--- src/rtl/simax_pkg.sv ---
// Shared definitions for the mesh preload/drain blocks: sequencer states,
// default geometry and the {row, col} address packing used on the mesh side.
package simax_pkg;

    localparam int DEF_DW    = 8;
    localparam int DEF_ROWS  = 2;
    localparam int DEF_COLS  = 8;
    localparam int DEF_ROW_W = 1;
    localparam int DEF_COL_W = 3;

    typedef enum logic [1:0] {
        ST_IDLE   = 2'd0,
        ST_LOAD   = 2'd1,
        ST_FLUSH  = 2'd2,
        ST_LAUNCH = 2'd3
    } seq_state_t;

    // Row occupies the bits above the col_w-bit column field; callers truncate
    // the result to ROW_W+COL_W.
    function automatic logic [31:0] pack_addr(input logic [15:0] row,
                                              input logic [15:0] col,
                                              input int          col_w);
        return ({16'd0, row} << col_w) | {16'd0, col};
    endfunction

endpackage

--- src/rtl/rc_counter.sv ---
// Row-major row/column wrap counter; also intended for the result-drain reader.
// clr takes priority over inc; the final position wraps back to {0, 0}.
module rc_counter
    import simax_pkg::*;
#(
    parameter int ROWS  = DEF_ROWS,
    parameter int COLS  = DEF_COLS,
    parameter int ROW_W = DEF_ROW_W,
    parameter int COL_W = DEF_COL_W
) (
    input  logic             clk,
    input  logic             rst,
    input  logic             clr,
    input  logic             inc,
    output logic [ROW_W-1:0] row,
    output logic [COL_W-1:0] col,
    output logic             last
);

    localparam logic [ROW_W-1:0] ROW_MAX = ROW_W'(ROWS - 1);
    localparam logic [COL_W-1:0] COL_MAX = COL_W'(COLS - 1);

    logic [ROW_W-1:0] r_row;
    logic [COL_W-1:0] r_col;
    logic             w_col_wrap;
    logic             w_row_wrap;

    assign w_col_wrap = (r_col == COL_MAX);
    assign w_row_wrap = (r_row == ROW_MAX);
    assign last       = w_col_wrap && w_row_wrap;
    assign row        = r_row;
    assign col        = r_col;

    // NOTE: state registers use non-blocking assignments so every flop samples
    // pre-edge values regardless of block ordering.
    always_ff @(posedge clk or posedge rst) begin
        if (rst) begin
            r_row <= '0;
            r_col <= '0;
        end else if (clr) begin
            r_row <= '0;
            r_col <= '0;
        end else if (inc) begin
            if (w_col_wrap) begin
                r_col <= '0;
                r_row <= w_row_wrap ? '0 : r_row + 1'b1;
            end else begin
                r_col <= r_col + 1'b1;
            end
        end
    end

endmodule

--- src/rtl/preload_sequencer.sv ---
// Weight-preload initiator: streams ROWS*COLS weights into the mesh in
// row-major order, then pulses start/done to launch the compute controller.
module preload_sequencer
    import simax_pkg::*;
#(
    parameter int DW    = DEF_DW,
    parameter int ROWS  = DEF_ROWS,
    parameter int COLS  = DEF_COLS,
    parameter int ROW_W = DEF_ROW_W,
    parameter int COL_W = DEF_COL_W
) (
    input  logic                    clk,
    input  logic                    rst,
    input  logic                    load_req,
    input  logic                    abort,
    input  logic                    w_valid,
    input  logic signed [DW-1:0]    w_data,
    output logic                    w_ready,
    output logic                    preload_valid,
    output logic [ROW_W+COL_W-1:0]  preload_addr,
    output logic signed [DW-1:0]    preload_data,
    output logic                    start,
    output logic                    busy,
    output logic                    done
);

    localparam int ADDR_W = ROW_W + COL_W;

    seq_state_t              r_state;
    seq_state_t              w_next;
    logic                    w_beat;
    logic                    w_abort;
    logic                    w_clr;
    logic                    w_last;
    logic [ROW_W-1:0]        w_row;
    logic [COL_W-1:0]        w_col;
    logic                    r_valid;
    logic [ADDR_W-1:0]       r_addr;
    logic signed [DW-1:0]    r_data;
    logic                    r_start;

    // w_ready and busy decode straight from the state register so the source
    // sees ready in the cycle right after load_req.
    assign w_ready = (r_state == ST_LOAD);
    assign busy    = (r_state != ST_IDLE);
    assign w_beat  = w_ready && w_valid;
    assign w_abort = abort && ((r_state == ST_LOAD) || (r_state == ST_FLUSH));
    assign w_clr   = ((r_state == ST_IDLE) && load_req) || w_abort;

    rc_counter #(
        .ROWS  (ROWS),
        .COLS  (COLS),
        .ROW_W (ROW_W),
        .COL_W (COL_W)
    ) u_rc (
        .clk  (clk),
        .rst  (rst),
        .clr  (w_clr),
        .inc  (w_beat),
        .row  (w_row),
        .col  (w_col),
        .last (w_last)
    );

    // NOTE: next-state defaults to the current state before the case so no
    // path leaves w_next unassigned and no latch is inferred.
    always_comb begin
        w_next = r_state;
        unique case (r_state)
            ST_IDLE:   if (load_req) w_next = ST_LOAD;
            ST_LOAD: begin
                if (abort)                w_next = ST_IDLE;
                else if (w_beat && w_last) w_next = ST_FLUSH;
            end
            ST_FLUSH:  w_next = abort ? ST_IDLE : ST_LAUNCH;
            ST_LAUNCH: w_next = ST_IDLE;
            default:   w_next = ST_IDLE;
        endcase
    end

    always_ff @(posedge clk or posedge rst) begin
        if (rst) begin
            r_state <= ST_IDLE;
            r_valid <= 1'b0;
            r_addr  <= '0;
            r_data  <= '0;
            r_start <= 1'b0;
        end else begin
            r_state <= w_next;
            r_valid <= w_beat;
            if (w_beat) begin
                r_addr <= ADDR_W'(pack_addr(16'(w_row), 16'(w_col), COL_W));
                r_data <= w_data;
            end
            // An abort during FLUSH cancels the launch.
            r_start <= (r_state == ST_FLUSH) && !abort;
        end
    end

    assign preload_valid = r_valid;
    assign preload_addr  = r_addr;
    assign preload_data  = r_data;
    assign start         = r_start;
    assign done          = r_start;

endmodule
--- config.mk ---
export PLATFORM = ihp-sg13g2
export DESIGN_NAME = preload_sequencer
export DESIGN_NICKNAME = d
export VERILOG_FILES = /design/src/rtl/simax_pkg.sv /design/src/rtl/rc_counter.sv /design/src/rtl/preload_sequencer.sv
export SDC_FILE = /design/constraint.sdc
export NUM_CORES = 1
export LEC_CHECK = 0
export BUFFER_PORTS_ARGS = -buffer_cell sg13g2_buf_1
export CAP_MARGIN = 10
export CORE_AREA = 20 20 83 86
export DETAILED_ROUTE_END_ITERATION = 6
export DIE_AREA = 0 0 103 106
export GPL_TIMING_DRIVEN = 0
export HOLD_SLACK_MARGIN = 0.06
export PLACE_DENSITY = 0.68
export SYNTH_ARGS = -nofsm -noshare
export SYNTH_HDL_FRONTEND = slang
export SYNTH_HIERARCHICAL = 1
export SYNTH_SLANG_ARGS = --single-unit
--- constraint.sdc ---
create_clock -name clk -period 1.2 [get_ports clk]
set_input_delay 0.18 -clock clk [delete_from_list [all_inputs] [get_ports clk]]
set_output_delay 0.18 -clock clk [all_outputs]
set_load 0.05 [all_outputs]
==> results by group, run 1 <==
Critical path
  • CP max-delay cell: dfrbpq_2
  • CP Launch Type: flip-flop
  • CP delay by family, top: simple AND/OR/NAND/NOR gates
  • CP peak stage delay: 0.21 ns
  • CP cell instances: nor2b_2 > nand2_2 > buf_8 > buf_4 > inv_2 > nand4_1 > xor2_1 > nor2_1
  • Critical Path AT: around 1.2 ns
  • Buf/Inv on CP: 3
  • CP required: 1.27 ns
  • Critical path class: flip-flop to flip-flop
  • Setup crit end kind: flip-flop
  • Crit-path max FO: 8

Detailed routing
  • Metal2 WL: 1220 um
  • Metal4 WL: around 3 um
  • Via count: 557
  • Vias per std cell: 5.36
  • DRT Pass-1 Iters: 3
  • Wire length on Metal3: 1370 um
  • DRC: 0
  • Final ANT Viol Nets: 0
  • Drt initial violations: 16
  • Post-Route WL: 2590 um
  • WL per Instance: 24.9 um

GRT
  • First-pass GRT wire length: 4130 um
  • Vias in the first global route: 630
  • GRT Util Overall: 0.0363
  • Largest net degree at the start of global routing: 9
  • Grt ovf: 0
  • Initial antenna violation count: 0

STA
  • Max Fclk: 0.919 GHz
  • Clk_skew: 0.00597 ns
  • Final setup fails: 0
  • Max-fanout violation count: 0
  • Final Hold Vio Count: 0
  • Setup_tns: 0 ns
  • Final period util: 0.907
  • Tmin final: 1.09 ns
  • Final slew viol count: 0
  • Slew HR: 0.910
  • Worst Tran Pin Value: 0.225 ns
  • RSZ-0062 raised after global routing: false

Hold path
  • Worst hold-check path type: primary input to flip-flop

Finish
  • # diodes: 0
  • Area Overhead vs Synth: 20.3%
  • Post-route cell area: about 1800 um^2
  • Nets@finish: 119
  • Layout cell share with drive strength beyond 1: 0.144

Placed design
  • Dpl hpwl: 2130 um
  • Port bufs: 29
  • Placed cell areas: between 1500 and 2000 um^2
  • Gpl congestion: 0.512

Yosys
  • Synth Instances: 64
  • Avg Inst Size Synth: 23.8 um^2
  • Total of warnings raised by yosys: 4
  • Largest family of logic cells by synthesized area: multiplexers
  • Simple-gate share of the synthesized area: 0.102
  • Top post-synthesis cells by count: dfrbpq_1 (20), mux2_1 (9), nor2_1 (5)
  • Top-count cell post-synth: dfrbpq_1
  • Ys flop type: dfrbpq_1
  • Top cells by area, synth: dfrbpq_1 (64%), mux2_1 (11%), mux2_2 (3.9%), xor2_1 (2.9%), a21oi_1 (2.4%)
  • Post-synthesis sequential area ratio: 0.642
  • XOR/XNOR Fraction of Synth Area: 0.0380
  • Post-Syn Nets: 77
  • Synthesis-stage register bit count: 20
  • Mapped Area: approximately 1500 um^2
  • Post-synth top area cell: dfrbpq_1
  • Compound-Gate Fraction of Synth Area: 0.0404
  • Share of the synthesized area in the top cell type: 0.642
  • Mux cell area share after synthesis: 0.146
  • Distinct cell type count after synthesis: 19

Die
  • Tapcell count: 0
  • Core box area: 3770 um^2
  • FP Rows: 16
  • IO Pins: 30
  • Full die area: 10900 um^2
  • Die W: around 100 um
  • Chip height: 106 um
  • Initial Util: 0.404

Clock tree
  • Hold-fix buffers, CTS: 0
  • Clock sink count: 20
  • Clock transition at the registers of the reported paths: 0.06 ns
  • TritonCTS Buffers: 5
  • Maximum buffer depth of the clock tree: 2
  • CTS H-tree depth: 2
  • Clock root buffer: buf_2
  • Worst skew pair latency: 0.18 ns
  • CTS tree: done

Power and ir drop
  • Pwr per Cell Area: 895 nW/um^2
  • Pleak: 130 nW
  • Max VDD drop: just under 3 mV

Flow run
  • Max-cap violations: 0

Outcome
  • Status: complete, no violations
## final timing paths
check                           startpoint              end  slack (ns)  cells after the start
min                              w_data[3]  preload_data[3]        0.18                      2
max in group asynchronous              rst  preload_data[6]        0.70                      3
max reg2reg                     r_state[0]         u_rc/row        0.11                      8
min reg2reg                preload_addr[3]  preload_addr[3]        0.32                      1
min in group asynchronous              rst      u_rc/col[1]        0.27                      2
max                             r_state[0]         u_rc/row        0.11                      8
## metal layers
metal	vias to the layer above	track usage	part of all wire
Metal5	-	0	0
Metal4	0	0	0.0012
Metal3	2	0.0642	0.53
Metal2	237	0.0837	0.47
Metal1	318	-	-
## report_power, final
group          switching, mW  internal (mW)
logic                  0.242          0.123
clock network          0.128         0.0828
registers             0.0369           1.03
total                  0.407           1.24
## area by class of cell
cell class              count  area (um^2)
plain buffers               2         30.8
clock buffers               5         45.4
fillers                   219         1940
inverters                   3         18.1
multi-input cells          39          499
flip-flops and latches     20          982
repair buffers             35          261
## logic make-up (layout without fill, tap and decap cells)
family                 after synthesis  in the layout
AO/OA/AOI/OAI                        6              6
flip-flops                          20             20
XOR/XNOR                             4              4
multiplexers                        12             12
buffers and inverters                5             45
AND/OR/NAND/NOR                     17             17
## placed cells by master, fill, tap and decap left out, drive strengths merged
cell | synthesis | routed
xor2 | 3 | 3
nand2b | 3 | 3
dfrbpq | 20 | 20
a21oi | 4 | 4
mux2 | 12 | 12
nand3 | 2 | 2
a21o | 2 | 2
xnor2 | 1 | 1
buf | 2 | 42
nand2 | 3 | 3
and4 | 1 | 1
or2 | 1 | 1
inv | 3 | 3
nor2b | 1 | 1
nand4 | 1 | 1
nor2 | 5 | 5
## metrics by stage
stage | hold slack [ns] | utilization | std cells | worst slack, ns | total power, mW
6_report | 0.182 | 0.487 | 104 | 0.112 | 1.64
5_1_grt | 0.158 | 0.487 | 104 | 0.0164 | 1.71
4_1_cts | 0.178 | 0.482 | 102 | 0.0258 | 1.65
3_5_place_dp | 0.308 | 0.466 | 96 | -0.135 | 1.45
3_3_place_gp | 0.307 | 0.461 | 93 | 0.118 | 1.44
2_1_floorplan | 0.233 | - | 64 | 0.0182 | 1.35
## registers in the layout, indices dropped and copies added, names as in the netlist
signal,flops
done,1
preload_addr,4
preload_data,8
preload_valid,1
r_state,2
u_rc/col,3
u_rc/row,1
## repair_timing
item / CTS / global route
setup buffers: 1 / 2
pin swaps: 1 / 1
resized for setup: 2 / 1
endpoints found under the setup margin: 3 / 3
Power figures use the tool's default switching activity.
==> inputs of run 2 (changes only) <==
--- a/config.mk
+++ b/config.mk
@@ -5,6 +5,7 @@
 export SDC_FILE = /design/constraint.sdc
 export NUM_CORES = 1
 export LEC_CHECK = 0
+export ABC_AREA = 1
 export BUFFER_PORTS_ARGS = -buffer_cell sg13g2_buf_1
 export CAP_MARGIN = 10
 export CORE_AREA = 20 20 83 86
@@ -12,7 +13,8 @@
 export DIE_AREA = 0 0 103 106
 export GPL_TIMING_DRIVEN = 0
 export HOLD_SLACK_MARGIN = 0.06
-export PLACE_DENSITY = 0.68
+export PLACE_DENSITY = 0.72
+export SLEW_MARGIN = 0
 export SYNTH_ARGS = -nofsm -noshare
 export SYNTH_HDL_FRONTEND = slang
 export SYNTH_HIERARCHICAL = 1
==> run 2 against run 1 <==
Net effect:
- total power rose by 53%
- core utilization rose by 4.8 points
- clock skew fell by 0.0036 ns
- worst setup slack got worse by 0.032 ns
- clock power barely moved
- area after synthesis rose by 9.3%
- sequential share of layout area fell by 4.8 points
- die area did not move
- via count rose by 45%
- first-iteration DRC count rose to 3.0 times the previous value
- synthesized cell count rose by 64%
- hold slack got worse by 0.024 ns
- highest routed layer unchanged
==> results by group, run 2 <==
STA
  • Clk_skew: 0.00233 ns (-0.00364 ns)
  • Slew HR: 0.908 (-0.00218)
  • Max Fclk: 0.893 GHz (-2.9%)
  • Hold WS: 0.158 ns (-0.0244 ns)
  • Final slew viol count: 0 (unchanged)
  • Max-fanout violation count: 0 (unchanged)
  • Final Hold Vio Count: 0 (unchanged)
  • Final WS setup: 0.0798 ns (-0.0322 ns)
  • Worst Tran Pin Value: 0.230 ns (+0.00547 ns)
  • Final period util: 0.933 (+0.0268)
  • Tmin final: 1.12 ns (+0.0322 ns)
  • Setup_tns: 0 ns (unchanged)
  • Final setup fails: 0 (unchanged)

Yosys
  • Top cells by area, synth: dfrbpq_1 (59%), nand2_1 (16%), nand3_1 (7.6%), inv_1 (3.3%), nor3_1 (2.7%)
  • Mapped Area: 1670 um^2 (+9.3%)
  • Synth Instances: 105 (+64%)
  • Avg Inst Size Synth: 15.9 um^2 (-33%)
  • Distinct cell type count after synthesis: 17 (-2)
  • Post-Syn Nets: 118 (+53%)
  • Share of the synthesized area in the top cell type: 0.588 (-0.0545)
  • Top-count cell post-synth: nand2_1
  • Ys flop type: dfrbpq_1
  • Post-synth top area cell: dfrbpq_1
  • Total of warnings raised by yosys: 4 (unchanged)
  • Top post-synthesis cells by count: nand2_1 (36), dfrbpq_1 (20), nand3_1 (14)
  • Synthesis-stage register bit count: 20 (unchanged)
  • Post-synthesis sequential area ratio: 0.588 (-0.0545)

Detailed routing
  • Via count: 808 (+45%)
  • DRT Pass-1 Iters: 4 (+1)
  • WL per Instance: 22.0 um (-11%)
  • Drt initial violations: 48 (+32)
  • Post-Route WL: 3280 um (+27%)
  • DRC: 0 (unchanged)
  • Final ANT Viol Nets: 0 (unchanged)
  • Vias per std cell: 5.42 (+1.3%)

Clock tree
  • TritonCTS Buffers: 5 (unchanged)
  • Clock root buffer: buf_2
  • Worst skew pair latency: 0.19 ns (about the same)
  • Hold-fix buffers, CTS: 0 (unchanged)
  • CTS tree: done
  • Clock transition at the registers of the reported paths: 0.05 ns (about the same)
  • Clock sink count: 20 (unchanged)
  • CTS H-tree depth: 2 (unchanged)
  • Maximum buffer depth of the clock tree: 2 (unchanged)

GRT
  • First-pass GRT wire length: 5210 um (+26%)
  • Initial antenna violation count: 0 (unchanged)
  • GRT Util Overall: 0.0448 (+0.00848)
  • Largest net degree at the start of global routing: 9 (unchanged)
  • Grt ovf: 0 (unchanged)
  • Vias in the first global route: 836 (+33%)

Critical path
  • Critical Path AT: 1.18 ns (+0.03 ns)
  • CP required: 1.26 ns (about the same)
  • Crit-path max FO: 8 (unchanged)
  • Critical path class: flip-flop to flip-flop
  • CP Launch Type: flip-flop
  • Setup crit end kind: flip-flop

Finish
  • Util after Layout: 0.535 (+0.0481)
  • Post-route cell area: 2020 um^2 (+9.9%)
  • Commonest non-fill, non-tap cell in the layout: buf_1
  • Nets@finish: 164 (+38%)
  • Commonest non-fill, non-tap cells in the layout: buf_1 (38), nand2_1 (36), dfrbpq_1 (19), nand3_1 (14), inv_1 (9)
  • # diodes: 0 (unchanged)
  • Area Overhead vs Synth: 21.0%
  • Post-route insts no fill: 149 (+43%)
  • Largest register FFs: 8 (unchanged)
  • Layout cell share with drive strength beyond 1: 0.128 (-0.0167)
  • Fillers: 220 (+0.46%)

Die
  • Full die area: 10900 um^2 (unchanged)
  • IO Pins: 30 (unchanged)
  • FP Rows: 16 (unchanged)
  • Initial Util: 0.442 (+0.0375)
  • Die W: 103 um (unchanged)
  • Core box area: 3770 um^2 (unchanged)
  • Chip height: 106 um (unchanged)
  • Tapcell count: 0 (unchanged)

Placed design
  • Dpl hpwl: 2680 um (+26%)
  • Placed cell count: 139 (+45%)
  • Port bufs: 29 (unchanged)
  • Placed cell areas: 1910 um^2 (+8.8%)
  • Pre-CTS setup slack: -0.159 ns (-0.0246 ns)
  • Gpl congestion: 0.528 (+3.1%)

Power and ir drop
  • Clock power share: 0.084 (-0.044)
  • Pwr per Cell Area: 1250 nW/um^2 (+39%)
  • Switch share: 0.368 (+0.120)
  • Max VDD drop: 7.04 mV (+140%)
  • Pleak: 118 nW (-9.0%)
  • Sequential power share: 0.519 (-0.131)
  • Comb pwr share: 0.397 (+0.175)
  • Sw power: 0.926 mW (+130%)
  • Int Pwr: 1.59 mW (+29%)
  • Total Power: 2.52 mW (+53%)

Outcome
  • Status: complete, no violations

Flow run
  • Max-cap violations: 0 (unchanged)

Hold path
  • Worst hold-check path type: primary input to flip-flop
==> run 2: critical path, cell delays in order (launching register included) <==
cell      delay (ns)
dfrbpq_1        0.22
nor2_2          0.12
nand2_2         0.08
buf_4           0.09
buf_2           0.11
inv_2           0.07
inv_1           0.07
a21oi_2         0.09
nor2_1          0.06
nor3_2          0.08
==> run 2: area by class of cell <==
cell class	count	area [um^2]	area share
Sequential cell	20	982	0.487
Inverter	11	63.5	0.0315
Buffer	4	43.5	0.0216
Clock buffer	5	45.4	0.0225
Multi-Input combinational cell	70	590	0.292
Timing Repair Buffer	39	294	0.146
==> run 2: final timing paths <==
path,startpoint,to,cells after the start,slack [ns]
worst max-delay path,r_state[1],u_rc/col[2],9,0.08
worst min-delay path,abort,done,2,0.16
worst max register to register,r_state[1],u_rc/col[2],9,0.08
worst min register to register,preload_data[0],preload_data[0],2,0.29
max in group asynchronous,rst,preload_data[5],3,0.70
min in group asynchronous,rst,u_rc/col[2],2,0.28
==> run 2: logic make-up (layout without fill, tap and decap cells) <==
kind of cell | Yosys count | count (layout) | synth area share
and+or+nand+nor | 67 | 67 | 0.326
DFF | 20 | 20 | 0.588
buffers and inverters | 15 | 59 | 0.0631
AOI/OAI and AO/OA | 2 | 2 | 0.0141
xor gates and xnor gates | 1 | 1 | 0.00871
==> run 2: power groups by stage <==
stage,combinational [mW],clock [mW],sequential [mW]
5_1_grt,1.08,0.243,1.33
3_5_place_dp,0.944,0,1.33
6_report,1.00,0.211,1.31
3_3_place_gp,0.899,0,1.32
2_1_floorplan,0.421,0,1.60
4_1_cts,0.988,0.218,1.32
==> run 2: per-layer routing <==
metal	vias to the layer above	track usage	routed length, um
Metal5	-	0	0
Metal4	0	0.00368	127
Metal3	25	0.0619	1330
Metal2	352	0.124	1820
Metal1	431	-	-
==> run 2: timing repair <==
| item | 4_1_cts | 5_1_grt |
|---|---|---|
| resized for setup | 6 | 1 |
| setup buffers | 2 | 3 |
| endpoints found under the setup margin | 4 | 3 |
| pin swaps | 1 | 2 |
==> inputs of run 3 (changes only) <==
--- a/config.mk
+++ b/config.mk
@@ -13,7 +13,7 @@
 export DIE_AREA = 0 0 103 106
 export GPL_TIMING_DRIVEN = 0
 export HOLD_SLACK_MARGIN = 0.06
-export PLACE_DENSITY = 0.72
+export PLACE_DENSITY = 0.75
 export SLEW_MARGIN = 0
 export SYNTH_ARGS = -nofsm -noshare
 export SYNTH_HDL_FRONTEND = slang
==> run 3 against run 2 <==
Net effect:
- flip-flop and latch count unchanged
- clock power is essentially flat
- core utilization increased by 0.34 points
- critical endpoint unchanged
==> results by group, run 3 (synthesized netlist as in run 2, its figures left out) <==
GRT
  • Grt ovf: 0 (unchanged)
  • Initial antenna violation count: 0 (unchanged)
  • Vias in the first global route: 809 (-3.2%)
  • Largest net degree at the start of global routing: 9 (unchanged)
  • First-pass GRT wire length: 5440 um (+4.3%)
  • GRT Util Overall: 0.0474 (+0.00260)

Die
  • Core box area: 3770 um^2 (unchanged)
  • Die W: 103 um (unchanged)
  • Full die area: 10900 um^2 (unchanged)
  • Chip height: 106 um (unchanged)
  • FP Rows: 16 (unchanged)
  • Tapcell count: 0 (unchanged)
  • IO Pins: 30 (unchanged)
  • Initial Util: 0.442 (unchanged)

Clock tree
  • Maximum buffer depth of the clock tree: 2 (unchanged)
  • Clock root buffer: buf_2
  • Clock transition at the registers of the reported paths: 0.06 ns (about the same)
  • CTS H-tree depth: 2 (unchanged)
  • Worst skew pair latency: 0.19 ns (about the same)
  • Hold-fix buffers, CTS: 0 (unchanged)
  • CTS tree: done
  • TritonCTS Buffers: 5 (unchanged)
  • Clock sink count: 20 (unchanged)

STA
  • Max-fanout violation count: 0 (unchanged)
  • Worst Tran Pin Value: 0.234 ns (+0.00405 ns)
  • Final Hold Vio Count: 0 (unchanged)
  • Slew HR: 0.907 (-0.00162)
  • Final WS setup: 0.0565 ns (-0.0233 ns)
  • Final period util: 0.953 (+0.0194)
  • Clk_skew: 0.00385 ns (+0.00152 ns)
  • Final slew viol count: 0 (unchanged)
  • Final setup fails: 0 (unchanged)
  • Max Fclk: 0.875 GHz (-2.0%)
  • Tmin final: 1.14 ns (+0.0233 ns)

Placed design
  • Port bufs: 29 (unchanged)
  • Dpl hpwl: 2760 um (+3.3%)
  • Gpl congestion: 0.540 (+2.3%)
  • Pre-CTS setup slack: -0.147 ns (+0.0120 ns)

Detailed routing
  • Metal4 WL: 81 um (-36%)
  • DRT Pass-1 Iters: 4 (unchanged)
  • Via count: 803 (-0.62%)
  • Post-Route WL: 3290 um (+0.24%)
  • Wire length on Metal3: 1390 um (+4.4%)
  • DRC: 0 (unchanged)
  • WL per Instance: 22.1 um (+0.24%)
  • Final ANT Viol Nets: 0 (unchanged)
  • Vias per std cell: 5.39 (-0.62%)
  • Metal2 WL: 1820 um (-0.33%)
  • DR top layer: Metal4
  • Drt initial violations: 50 (+4.2%)

Power and ir drop
  • Switch share: 0.364 (-0.00387)
  • Max VDD drop: 8.86 mV (+26%)
  • Clock power share: 0.082 (-0.002)
  • Int Pwr: 1.63 mW (+2.3%)
  • Sw power: 0.932 mW (+0.59%)
  • Pleak: 117 nW (-0.55%)
  • Comb pwr share: 0.406 (+0.009)
  • Sequential power share: 0.511 (-0.008)
  • Pwr per Cell Area: 1260 nW/um^2 (+1.0%)

Finish
  • Nets@finish: 164 (unchanged)
  • Commonest non-fill, non-tap cell in the layout: buf_1
  • Commonest non-fill, non-tap cells in the layout: buf_1 (38), nand2_1 (36), dfrbpq_1 (19), nand3_1 (14), inv_1 (9)
  • Util after Layout: 0.538 (+0.00337)
  • # diodes: 0 (unchanged)
  • Area Overhead vs Synth: 21.8%
  • Largest register FFs: 8 (unchanged)
  • Layout cell share with drive strength beyond 1: 0.121 (-0.00671)

Critical path
  • CP required: 1.25 ns (about the same)
  • CP max-delay cell: dfrbpq_2
  • R2r setup slk: 0.06 ns (-0.02 ns)
  • Setup crit end kind: flip-flop
  • R2R cell count: 10 (+1)
  • Worst r2r src: r_state[0]
  • Worst setup path endpoint: u_rc/col[2]
  • Crit-path max FO: 8 (unchanged)
  • Reg-to-reg endpoint: u_rc/col[2]
  • Critical path class: flip-flop to flip-flop
  • CP cell instances: inv_2 > nor2_2 > nand2_2 > buf_4 > buf_4 > inv_2 > inv_1 > a21oi_2 > nor2_1 > nor3_1
  • Critical Path Start: r_state[0]
  • CP peak stage delay: 0.22 ns (about the same)
  • Critical Path AT: 1.20 ns (+0.02 ns)
  • CP Launch Type: flip-flop

Outcome
  • Status: complete, no violations

Flow run
  • Max-cap violations: 0 (unchanged)

Hold path
  • Worst hold-check path type: primary input to flip-flop
run 3: cell count changes in the layout (fill, tap and decap cells not counted):
cell    before  now
buf_4        3    4
buf_8        0    1
nor3_2       2    1
nor3_1       4    5
buf_2        7    5
run 3: area by class of cell:
| type | count | area, um^2 |
|---|---|---|
| timing repair buffer | 39 | 314 |
| clock buffer | 5 | 45.4 |
| buffer | 4 | 43.5 |
| multi-input combinational | 70 | 582 |
| fill | 217 | 1740 |
| sequential | 20 | 982 |
| inverter | 11 | 63.5 |
run 3: worst min-delay path by stage:
stage	from	endpoint	slack (ns)	cells past startpoint
4_1_cts	w_data[7]	preload_data[7]	0.15	3
2_1_floorplan	abort	done	0.24	1
3_3_place_gp	preload_data[7]	preload_data[7]	0.27	2
6_report	w_data[7]	preload_data[7]	0.15	3
3_5_place_dp	preload_addr[1]	preload_addr[1]	0.28	2
5_1_grt	w_data[7]	preload_data[7]	0.13	3
run 3: stage by stage:
| step | instances | cell area, um^2 | TNS [ns] | hold slack (ns) | power, mW |
|---|---|---|---|---|---|
| after global placement | 134 | 1880 | 0 | 0.272 | 2.21 |
| final | 149 | 2030 | 0 | 0.152 | 2.56 |
| after global routing | 149 | 2030 | -0.00378 | 0.128 | 2.70 |
| after floorplan | 105 | 1670 | 0 | 0.238 | 2.02 |
| after CTS | 146 | 1990 | 0 | 0.146 | 2.52 |
| after detailed placement | 139 | 1910 | -0.347 | 0.278 | 2.27 |
run 3: timing repair:
action                     in CTS  in global routing
pin swaps                       2                  3
setup endpoints to repair       4                  4
resized for setup               6                  3
setup buffers                   2                  3
run 3: power by group through the flow:
stage	clock network, mW	logic [mW]	registers (mW)
finish	0.211	1.04	1.31
global route	0.246	1.12	1.33
CTS	0.219	0.988	1.31
detailed placement	0	0.944	1.32
global placement	0	0.899	1.32
floorplan	0	0.421	1.60
run 3: critical path: cells and delay by family, from the launching register on:
kind	cells	cell delay [ns]
AOI/OAI and AO/OA	1	0.08
buffers and inverters	5	0.35
DFF	1	0.22
and+or+nand+nor	4	0.34
run 3: routing by layer:
metal | GRT usage | vias to the layer above
Metal1 | - | 437
Metal5 | 0 | -
Metal3 | 0.0671 | 16
Metal4 | 0 | 0
Metal2 | 0.132 | 350
